<file path="config.mk">
export PLATFORM = asap7
export DESIGN_NAME = pc_redirect_unit
export DESIGN_NICKNAME = d
export VERILOG_FILES = /design/src/rtl/pc_redirect_unit.sv
export SDC_FILE = /design/constraint.sdc
export NUM_CORES = 1
export LEC_CHECK = 0
export BUFFER_PORTS_ARGS = -buffer_cell BUFx3_ASAP7_75t_R
export CAP_MARGIN = 20
export CELL_PAD_IN_SITES_DETAIL_PLACEMENT = 2
export CELL_PAD_IN_SITES_GLOBAL_PLACEMENT = 2
export CORE_MARGIN = 2.5
export CORE_UTILIZATION = 34
export CORNER = TC
export DETAILED_ROUTE_END_ITERATION = 10
export PLACE_DENSITY = 0.92
export SLEW_MARGIN = 5
export SYNTH_ARGS = -nofsm -noshare
export SYNTH_HDL_FRONTEND = slang
export SYNTH_SLANG_ARGS = --single-unit
export TNS_END_PERCENT = 20
</file>
<file path="constraint.sdc">
# times in ps, capacitances in fF
create_clock -name Clk -period 405 [get_ports Clk]
set_input_delay 81 -clock Clk [delete_from_list [all_inputs] [get_ports Clk]]
set_output_delay 81 -clock Clk [all_outputs]
set_load 1 [all_outputs]
</file>
<file path="src/rtl/pc_redirect_unit.sv">
// Program counter and fetch-redirect stage.
// Picks the next fetch address: sequential, branch or jump. Holds the PC
// while stalled, buffers a redirect that arrives during a stall, and issues a
// one-cycle IF/ID flush plus a saturating redirect counter.
module pc_redirect_unit #(
    parameter logic [31:0] RESET_PC = 32'h0000_0000,
    parameter int unsigned CNT_W    = 16
) (
    input  logic             Clk,
    input  logic             Rst,
    input  logic             PCSrc,
    input  logic [31:0]      BranchTarget,
    input  logic             Jump,
    input  logic [31:0]      JumpTarget,
    input  logic             Stall,
    output logic [31:0]      PC,
    output logic [31:0]      PCPlus4,
    output logic             FetchValid,
    output logic             Flush,
    output logic [CNT_W-1:0] RedirectCount
);

    typedef enum logic [1:0] {
        ST_BOOT  = 2'd0,
        ST_RUN   = 2'd1,
        ST_REDIR = 2'd2
    } state_t;

    state_t             r_state, w_state_nxt;
    logic [31:0]        r_pc, w_pc_nxt;
    logic               r_pend_v, w_pend_v_nxt;
    logic [31:0]        r_pend_t, w_pend_t_nxt;
    logic               r_flush, w_flush_nxt;
    logic               r_fv, w_fv_nxt;
    logic [CNT_W-1:0]   r_cnt, w_cnt_nxt;

    logic               w_req;
    logic [31:0]        w_tgt;
    logic [31:0]        w_redir_tgt;

    // Jump outranks the branch; a live request outranks a buffered one.
    assign w_req       = Jump | PCSrc;
    assign w_tgt       = Jump ? JumpTarget : BranchTarget;
    assign w_redir_tgt = w_req ? w_tgt : r_pend_t;

    // Next-state and next-output decode for the fetch sequencer.
    always_comb begin
        w_state_nxt  = r_state;
        w_pc_nxt     = r_pc;
        w_pend_v_nxt = r_pend_v;
        w_pend_t_nxt = r_pend_t;
        w_flush_nxt  = 1'b0;
        w_fv_nxt     = r_fv;
        w_cnt_nxt    = r_cnt;
        case (r_state)
            ST_BOOT: begin
                w_state_nxt = ST_RUN;
                w_fv_nxt    = 1'b1;
            end
            ST_RUN, ST_REDIR: begin
                w_state_nxt = ST_RUN;
                w_fv_nxt    = 1'b1;
                if (Stall) begin
                    if (w_req) begin
                        w_pend_v_nxt = 1'b1;
                        w_pend_t_nxt = w_tgt;
                    end
                end else if (w_req || r_pend_v) begin
                    w_pc_nxt     = {w_redir_tgt[31:2], 2'b00};
                    w_pend_v_nxt = 1'b0;
                    w_flush_nxt  = 1'b1;
                    w_fv_nxt     = 1'b0;
                    w_state_nxt  = ST_REDIR;
                    if (r_cnt != '1) begin
                        w_cnt_nxt = r_cnt + CNT_W'(1);
                    end
                end else begin
                    w_pc_nxt = r_pc + 32'd4;
                end
            end
            default: begin
                w_state_nxt = ST_BOOT;
                w_fv_nxt    = 1'b0;
            end
        endcase
    end

    // State, PC, pending buffer and registered outputs; reset wins over all.
    always_ff @(posedge Clk) begin
        if (!Rst) begin
            r_state  <= ST_BOOT;
            r_pc     <= RESET_PC;
            r_pend_v <= 1'b0;
            r_pend_t <= '0;
            r_flush  <= 1'b0;
            r_fv     <= 1'b0;
            r_cnt    <= '0;
        end else begin
            r_state  <= w_state_nxt;
            r_pc     <= w_pc_nxt;
            r_pend_v <= w_pend_v_nxt;
            r_pend_t <= w_pend_t_nxt;
            r_flush  <= w_flush_nxt;
            r_fv     <= w_fv_nxt;
            r_cnt    <= w_cnt_nxt;
        end
    end

    assign PC            = r_pc;
    assign PCPlus4       = r_pc + 32'd4;
    assign FetchValid    = r_fv;
    assign Flush         = r_flush;
    assign RedirectCount = r_cnt;

endmodule

</file>
==> key figures, run 1 <==
Status
  • Status: complete, but fails checks
  • Violations in the final reports: setup timing

Detailed routing
  • TritonRoute pass-1 iters: 4
  • Routed Antenna Nets: 0
  • Vias: ~6700
  • DR vias/cell: 7.39
  • Starting DRT DRC Count: between 200 and 250
  • WL/cell: 2.85 µm
  • Final WL: 2580 µm
  • DRC: 0

Cells and area
  • # diodes: 0
  • Synth-to-layout area growth: 24.9%
  • Share of cells above drive strength 1: 0.495
  • Most common cell after layout, fill and taps aside: BUFx3
  • # nets final: 862
  • Final instance area: 95.5 µm²
  • Most frequent cells in the layout: BUFx3, DFFHQNx1, INVx1

Logic synthesis
  • Mapped Area: between 70 and 80 µm²
  • Synth Warn #: 1
  • XOR/XNOR share of the synthesized area: 0.0549
  • Post-synthesis sequential area ratio: 0.305
  • Compound-cell area share of the yosys netlist: 0.248
  • Syn Inst Count: 643
  • Syn_area_per_cell: about 0.12 µm²
  • Largest family of logic cells by synthesized area: simple AND/OR/NAND/NOR gates
  • Unique masters post-synth: 35
  • Synth async-reset ratio: 0
  • Post-synthesis simple-gate area fraction: 0.301
  • Synthesized flop and latch total: 80
  • Post-synthesis adder-cell area fraction: 0.00172
  • Dominant synthesized flop cell: DFFHQNx1

Worst setup path
  • R2r setup slk: roughly 71 ps
  • Crit Path Max Fanout: 5
  • Worst setup SP type: flip-flop
  • Arrival time at the worst endpoint: 340 ps
  • R2r startpoint: RedirectCount[0]
  • FF-to-FF End: RedirectCount[7]
  • Worst Setup End Kind: output port
  • WS Path Type: flip-flop to output port
  • Critical Path RT: about 320 ps
  • R2R depth: 5

Clock network
  • Number of CTS-inserted buffers: 9
  • Worst skew pair latency: 67 ps
  • CTS H-tree lvls: 3
  • Register clock-pin slew on the reported worst setup and hold paths: 30 ps
  • Clock Sinks: 80
  • Root buf cell: BUFx4
  • Hold Buf Count CTS: 0
  • CTS tree: done
  • Max Root-Sink Buffers: 2

Floorplanning
  • Height of the die: between 15 and 20 µm
  • Initial Utilization: 0.351
  • # IOs: 151
  • Die width: 20.0 µm
  • Die ar.: 400 µm²
  • Row count: 54
  • Area of the core: 218 µm²

GRT
  • Total gr overflow: 0
  • Tot GR Track Use: 0.0749
  • First-pass GRT wire length: 3820 µm
  • Vias in the first global route: roughly 6600
  • Largest net degree at the start of global routing: between 60 and 70

Power and ir drop
  • P_sw: 190 µW
  • Combinational share of power: 0.266
  • Tot Pwr: 665 µW
  • Worst VDD drop: between 2 and 2.5 mV
  • Int Power: approximately 470 µW
  • Clock power frac: 0.325
  • Pwr Density: 6960 nW/µm²
  • Sequential share of power: 0.409
  • Sw Ratio: 0.286
  • P_leak: 96.2 nW

STA
  • Final setup violation count: 18
  • Worst-Margin Slew: 153 ps
  • Clk_skew: between 5 and 6 ps
  • Slew Viols, Final: 0
  • Final worst setup slack: -16.2 ps
  • Max_slew headroom: 0.522
  • RSZ-0062 raised after global routing: yes
  • Min Tclk post-route: between 400 and 500 ps
  • Final hold violation count: 0
  • Max Fclk: 2370 MHz
  • Period Utilization, post-route: 1.04

Placement
  • Post-Place Cell Area: 90.1 µm²
  • Port buffer count: 142
  • Gpl congestion: 0.537
  • Final HPWL DP: 1940 µm

Hold path
  • Hold path start: Rst
  • Worst hold path type: input port to flip-flop
  • Hold Path Stages: 2
  • Worst hold endpoint: RedirectCount[13]

Run
  • Max Cap Violations: 0
power by group through the flow:
stage               registers, mW  clock network (mW)  logic (mW)
global placement            0.282                   0       0.170
CTS                         0.272               0.218       0.177
global route                0.273               0.226       0.186
floorplan                   0.280                   0       0.121
finish                      0.272               0.216       0.177
detailed placement          0.283                   0       0.173
sequential cells by signal (all words and copies together) (netlist names):
name           cells
r_pend_t          30
Flush              1
RedirectCount     16
r_state            1
PC                30
FetchValid         1
r_pend_v           1
final cells by class:
type,instances,area [µm²]
Clock inverter,3,0.262
Tap cell,108,3.15
Sequential cell,80,23.3
Tie cell,4,0.175
Timing Repair Buffer,188,16.8
Clock buffer,13,2.35
Multi-Input combinational cell,451,46.8
Fill cell,1411,123
Inverter,59,2.58
timing repair:
action	in CTS	in global routing
cloned	2	0
pin swaps	15	9
resized for setup	8	3
setup buffers	19	5
setup endpoints to repair	19	22
endpoints found under the hold margin	0	0
synth_stat cells (all sizes together) (19+ instances only):
cell type	n	area, µm²
AO32	19	2.22
AO21	30	2.62
XNOR2	24	3.88
OA211	45	5.25
OR3	52	4.55
NOR2	43	3.76
BUF	54	4.18
DFFHQN	80	23.3
AND2	54	4.72
OA21	47	4.80
INV	59	2.58
AND3	22	1.92
NAND2	33	2.89
worst max-delay path, stage by stage, from the launching register on:
cell	delay (ps)
DFFHQNx1	58
OR4x2	61
BUFx3	28
OR4x1	47
OR2x2	31
XNOR2x2	29
BUFx3	17
worst max-delay path by stage:
stage,from,to,cells after the start
6_report,PC[4],PCPlus4[13],6
4_1_cts,PC[12],PCPlus4[20],6
2_1_floorplan,PC[2],PCPlus4[31],7
3_5_place_dp,PC[5],PCPlus4[28],6
3_3_place_gp,PC[5],PCPlus4[28],6
5_1_grt,PC[6],PCPlus4[26],5
stage by stage:
| step | hold WS [ps] | cells | utilization | TNS, ps | setup slack [ps] |
|---|---|---|---|---|---|
| 2_1_floorplan | 66.4 | 646 | - | 0 | 40.6 |
| 3_3_place_gp | 71.7 | 864 | 0.413 | 0 | 23.6 |
| 3_5_place_dp | 71.2 | 864 | 0.413 | 0 | 22.9 |
| 4_1_cts | 53.3 | 901 | 0.436 | -196 | -15.6 |
| 5_1_grt | 49.2 | 906 | 0.438 | -336 | -24.2 |
| 6_report | 53.4 | 906 | 0.438 | -176 | -16.2 |
metal layers:
metal	global-route usage	part of all wire	up-vias	wire [µm]
M1	-	-	2543	-
M2	0.145	0.36	3720	919
M3	0.155	0.49	341	1260
M4	0.0315	0.093	93	241
M5	0.0330	0.063	0	162
M6	0	0	0	0
M7	0	0	-	0
cell families (layout without fill, tap and decap cells):
| kind of cell | after synthesis | count (layout) |
|---|---|---|
| buffers and inverters | 113 | 263 |
| other | 1 | 4 |
| AO/OA/AOI/OAI | 170 | 170 |
| AND/OR/NAND/NOR | 252 | 254 |
| adder cells (fa/ha/maj) | 1 | 1 |
| flip-flops | 80 | 80 |
| XOR/XNOR | 26 | 26 |
Power figures use the tool's default switching activity.
==> run 2, diff against run 1 <==
==> constraint.sdc (replaced) <==
# times in ps, capacitances in fF
create_clock -name Clk -period 405 [get_ports Clk]
set_input_delay 101.25 -clock Clk [delete_from_list [all_inputs] [get_ports Clk]]
set_output_delay 101.25 -clock Clk [all_outputs]
set_load 1 [all_outputs]
==> key figures, run 2 (synthesis results as in run 1) <==
Detailed routing
  • DRT M2 WL: 886 µm
  • Final WL: 2540 µm
  • Routed wl M3: about 1200 µm
  • WL M4: 240 µm
  • DR vias/cell: about 7.3
  • TritonRoute pass-1 iters: 3
  • DRC: 0
  • Vias: 6600
  • Routed Antenna Nets: 0
  • Starting DRT DRC Count: 142
  • WL/cell: around 2.8 µm

Worst setup path
  • Critical path's most frequent cell: BUFx3
  • Arrival time at the worst endpoint: 340 ps
  • WS Path Type: flip-flop to output port
  • Critical Path Slowest Stage Cell: OR4x2
  • Worst setup SP type: flip-flop
  • CP Cell Sequence: OR4x1, OR4x2, BUFx3, OR2x2, AND2x2, BUFx3
  • Worst Setup End Kind: output port
  • Crit Path Max Fanout: 7
  • Critical Path RT: around 300 ps
  • Critical Path Max Stage Delay: between 60 and 70 ps

GRT
  • Total gr overflow: 0
  • Tot GR Track Use: 0.0736
  • First-pass GRT wire length: 3750 µm
  • Vias in the first global route: approximately 6500
  • Largest net degree at the start of global routing: between 40 and 50

Floorplanning
  • Die width: 20.0 µm
  • # IOs: 151
  • Area of the core: 218 µm²
  • Initial Utilization: 0.351
  • Row count: 54
  • Die ar.: 400 µm²
  • Height of the die: 20.0 µm

Cells and area
  • Most frequent cells in the layout: BUFx3, DFFHQNx1, INVx1
  • Fillcell total: 1421
  • # diodes: 0
  • # nets final: 858
  • Synth-to-layout area growth: 22.9%
  • Most common cell after layout, fill and taps aside: BUFx3
  • Register area: 23.3 µm²
  • Multi-input logic area: 46.6 µm²
  • Final cell utilization of the core: 0.431
  • Share of cells above drive strength 1: 0.491

STA
  • RSZ-0062 raised after global routing: yes
  • Clk_skew: ~5.5 ps
  • Period Utilization, post-route: 1.09
  • Min Tclk post-route: 441 ps
  • Final hold violation count: 0
  • Worst-Margin Slew: 116 ps
  • Final setup violation count: 22
  • Final worst setup slack: -35.9 ps
  • Slew Viols, Final: 0
  • Max_slew headroom: 0.637
  • Max Fclk: between 2000 and 2500 MHz

Power and ir drop
  • Sequential share of power: 0.462
  • Pwr Density: 6270 nW/µm²
  • Int Power: 404 µW
  • Sw Ratio: 0.313
  • P_leak: 93.5 nW
  • P_sw: 184 µW
  • Clock power frac: 0.241
  • Tot Pwr: just under 600 µW
  • Combinational share of power: 0.297
  • Worst VDD drop: 2.31 mV

Clock network
  • Root buf cell: BUFx4
  • Number of CTS-inserted buffers: 9
  • Register clock-pin slew on the reported worst setup and hold paths: 26 ps
  • CTS tree: done
  • Clock Sinks: 80
  • Hold Buf Count CTS: 0
  • CTS H-tree lvls: 3
  • Max Root-Sink Buffers: 2
  • Worst skew pair latency: around 66 ps

Run
  • Max Cap Violations: 0

Placement
  • Gpl congestion: 0.542
  • Port buffer count: between 100 and 150
  • Final HPWL DP: 1950 µm

Status
  • Violations in the final reports: setup timing
  • Status: complete, but fails checks

Hold path
  • Worst hold path type: flip-flop to flip-flop
[run 2: power by group through the flow]
stage	Clock [mW]	Combinational, mW	Sequential, mW
after global routing	0.150	0.185	0.273
after CTS	0.143	0.176	0.272
after detailed placement	0	0.174	0.282
after floorplan	0	0.121	0.280
after global placement	0	0.172	0.282
final	0.142	0.175	0.272
[run 2: final cells by class]
type | count | share of cell area
tie | 4 | 0.00186
inverter | 59 | 0.0275
multi-input combinational | 449 | 0.496
timing repair buffer | 186 | 0.177
clock inverter | 4 | 0.00388
tap | 108 | 0.0335
sequential | 80 | 0.248
clock buffer | 11 | 0.0118
[run 2: worst paths after layout]
kind / startpoint / slack [ps] / end / cells after the start
min reg2reg: RedirectCount[15] / 71 / RedirectCount[15] / 2
min: RedirectCount[15] / 71 / RedirectCount[15] / 2
max reg2reg: RedirectCount[0] / 74 / RedirectCount[7] / 5
max: PC[5] / -36 / PCPlus4[16] / 6
[run 2: routing by layer]
| layer | up-vias | part of all wire | track usage |
|---|---|---|---|
| M1 | 2530 | - | - |
| M2 | 3631 | 0.35 | 0.142 |
| M3 | 348 | 0.49 | 0.148 |
| M4 | 91 | 0.095 | 0.0323 |
| M5 | 0 | 0.071 | 0.0365 |
| M6 | 0 | 0 | 0 |
| M7 | - | 0 | 0 |
[run 2: worst max-delay path: cells and delay by family (launching register included)]
family | cells | cell delay [ps]
and+or+nand+nor | 4 | 165
buffers and inverters | 2 | 49
DFF | 1 | 59
[run 2: through the flow]
step | hold WS [ps] | area (µm²) | setup TNS [ps] | worst slack (ps) | instances
floorplan | 66.4 | 76.6 | 0 | 20.3 | 646
global placement | 71.1 | 91.0 | 0 | 13.7 | 874
detailed placement | 70.1 | 91.0 | 0 | 10.3 | 874
CTS | 71.1 | 93.3 | -484 | -35.5 | 896
global route | 74.1 | 94.0 | -745 | -45.3 | 901
finish | 71.0 | 94.0 | -525 | -35.9 | 901
[run 2: what timing repair did]
item,in CTS,in global routing
pin swaps,19,10
setup buffers,7,5
resized for setup,6,4
endpoints found under the setup margin,21,24
hold endpoints to repair,0,0
==> run 3, diff against run 2 <==
--- a/config.mk
+++ b/config.mk
@@ -10,10 +10,10 @@
 export CELL_PAD_IN_SITES_DETAIL_PLACEMENT = 2
 export CELL_PAD_IN_SITES_GLOBAL_PLACEMENT = 2
 export CORE_MARGIN = 2.5
-export CORE_UTILIZATION = 34
+export CORE_UTILIZATION = 30
 export CORNER = TC
 export DETAILED_ROUTE_END_ITERATION = 10
-export PLACE_DENSITY = 0.92
+export PLACE_DENSITY = 0.87
 export SLEW_MARGIN = 5
 export SYNTH_ARGS = -nofsm -noshare
 export SYNTH_HDL_FRONTEND = slang
==> constraint.sdc (replaced) <==
# times in ps, capacitances in fF
create_clock -name Clk -period 370 [get_ports Clk]
set_input_delay 92.5 -clock Clk [delete_from_list [all_inputs] [get_ports Clk]]
set_output_delay 92.5 -clock Clk [all_outputs]
set_load 1 [all_outputs]
==> key figures, run 3 (synthesis results as in run 1) <==
Status
  • Status: complete, but fails checks
  • Violations in the final reports: setup timing

Floorplanning
  • Die width: between 20 and 25 µm
  • # IOs: 151
  • Die ar.: 440 µm²
  • Area of the core: 249 µm²
  • Initial Utilization: 0.308
  • Row count: between 50 and 60
  • Height of the die: between 20 and 25 µm

Placement
  • Worst slack at placement: 3.05 ps
  • Dpl cells: 895
  • Gpl congestion: 0.561
  • Port buffer count: between 100 and 150
  • Final HPWL DP: 2040 µm

Clock network
  • CTS H-tree lvls: 3
  • Root buf cell: BUFx4
  • CTS tree: done
  • Hold Buf Count CTS: 0
  • Clock Sinks: 80
  • Max Root-Sink Buffers: 2
  • Number of CTS-inserted buffers: 9
  • Register clock-pin slew on the reported worst setup and hold paths: 27 ps
  • Worst skew pair latency: 66 ps

Worst setup path
  • CP bufs+invs: 3
  • Largest delay share family, worst path: simple AND/OR/NAND/NOR gates
  • Arrival time at the worst endpoint: around 340 ps
  • Critical Path Max Stage Delay: between 50 and 60 ps
  • Critical Path Slowest Stage Cell: DFFHQNx1
  • WS Path Type: flip-flop to output port
  • Worst setup SP type: flip-flop
  • Critical Path RT: 278 ps
  • Worst Setup End Kind: output port
  • Crit Path Max Fanout: 7
  • Critical path's most frequent cell: BUFx3
  • CP Cell Sequence: OR4x1, OR4x1, BUFx3, BUFx3, XNOR2x2, BUFx3

Power and ir drop
  • Sw Ratio: 0.293
  • Pwr Density: 7110 nW/µm²
  • Worst VDD drop: around 2.6 mV
  • P_sw: 200 µW
  • Sequential share of power: 0.437
  • Clock power frac: 0.273
  • Int Power: 481 µW
  • P_leak: around 96 nW
  • Combinational share of power: 0.290

Cells and area
  • Share of cells above drive strength 1: 0.494
  • Final cell utilization of the core: 0.385
  • Most common cell after layout, fill and taps aside: BUFx3
  • # diodes: 0
  • Synth-to-layout area growth: 25.2%
  • Final Non-Filler Cells: 921
  • # nets final: 871
  • Most frequent cells in the layout: BUFx3, DFFHQNx1, INVx1

STA
  • Worst-Margin Slew: 139 ps
  • Min Tclk post-route: ~430 ps
  • Max Fclk: 2300 MHz
  • RSZ-0062 raised after global routing: yes
  • Max_slew headroom: 0.567
  • Period Utilization, post-route: 1.17
  • Final hold violation count: 0
  • Slew Viols, Final: 0
  • Final worst setup slack: -63.9 ps
  • Final setup violation count: 25
  • Clk_skew: 4.65 ps

GRT
  • Largest net degree at the start of global routing: 61
  • Total gr overflow: 0
  • Global-route M3 utilization: 0.143
  • Vias in the first global route: about 6500
  • First-pass GRT wire length: 3840 µm
  • M4 global-route usage: 0.0424
  • Busiest grt layer: M3
  • Tot GR Track Use: 0.0709
  • Global routing usage on M2: 0.138

Run
  • Max Cap Violations: 0

Detailed routing
  • Routed Antenna Nets: 0
  • Final WL: 2670 µm
  • Starting DRT DRC Count: between 100 and 150
  • Vias: 6720
  • DR vias/cell: 7.30
  • TritonRoute pass-1 iters: 4
  • WL/cell: 2.90 µm
  • DRC: 0

Hold path
  • Worst hold path type: input port to flip-flop
-- run 3: worst reg2reg max path, delay by kind of cell (launching register included) --
kind               cells  stage delay (ps)
AOI/OAI and AO/OA      1               52
and+or+nand+nor        4              197
DFF                    1               70
-- run 3: layout make-up --
type | count | area [µm²]
clock inverter | 1 | 0.0729
tap | 116 | 3.38
sequential | 80 | 23.3
tie | 4 | 0.175
timing repair buffer | 199 | 17.8
inverter | 59 | 2.58
fill | 1511 | 153
multi-input combinational | 449 | 46.6
clock buffer | 13 | 1.79
-- run 3: worst paths after layout --
check / start / endpoint / slack (ps) / depth (start not counted)
hold reg to reg: RedirectCount[15] / RedirectCount[15] / 74 / 2
hold / removal: Rst / RedirectCount[10] / 68 / 2
setup / recovery: PC[2] / PCPlus4[15] / -64 / 6
setup reg to reg: RedirectCount[1] / RedirectCount[7] / 39 / 5
-- run 3: stage by stage --
step           power [mW]  setup TNS [ps]  hold slack (ps)  instance area (µm²)
6_report            0.681           -1178             67.8                 95.7
5_1_grt             0.701           -1403             63.8                 95.7
4_1_cts             0.683           -1143             63.1                 95.1
3_5_place_dp        0.504               0             74.7                 92.3
3_3_place_gp        0.502               0             72.4                 92.3
2_1_floorplan       0.439           -1.60             66.4                 76.6
-- run 3: power groups by stage --
stage	Combinational [mW]	Clock [mW]	Sequential, mW
2_1_floorplan	0.132	0	0.307
3_3_place_gp	0.193	0	0.308
3_5_place_dp	0.195	0	0.308
4_1_cts	0.198	0.188	0.298
5_1_grt	0.208	0.195	0.298
6_report	0.197	0.186	0.297
-- run 3: what timing repair did --
item,in CTS,in global routing
resized for setup,6,1
setup endpoints to repair,25,25
setup buffers,6,6
pin swaps,11,9
-- run 3: routing by layer --
metal | wire length, µm | share of wire
M7 | 0 | 0
M6 | 0 | 0
M5 | 136 | 0.051
M4 | 326 | 0.12
M3 | 1270 | 0.48
M2 | 934 | 0.35
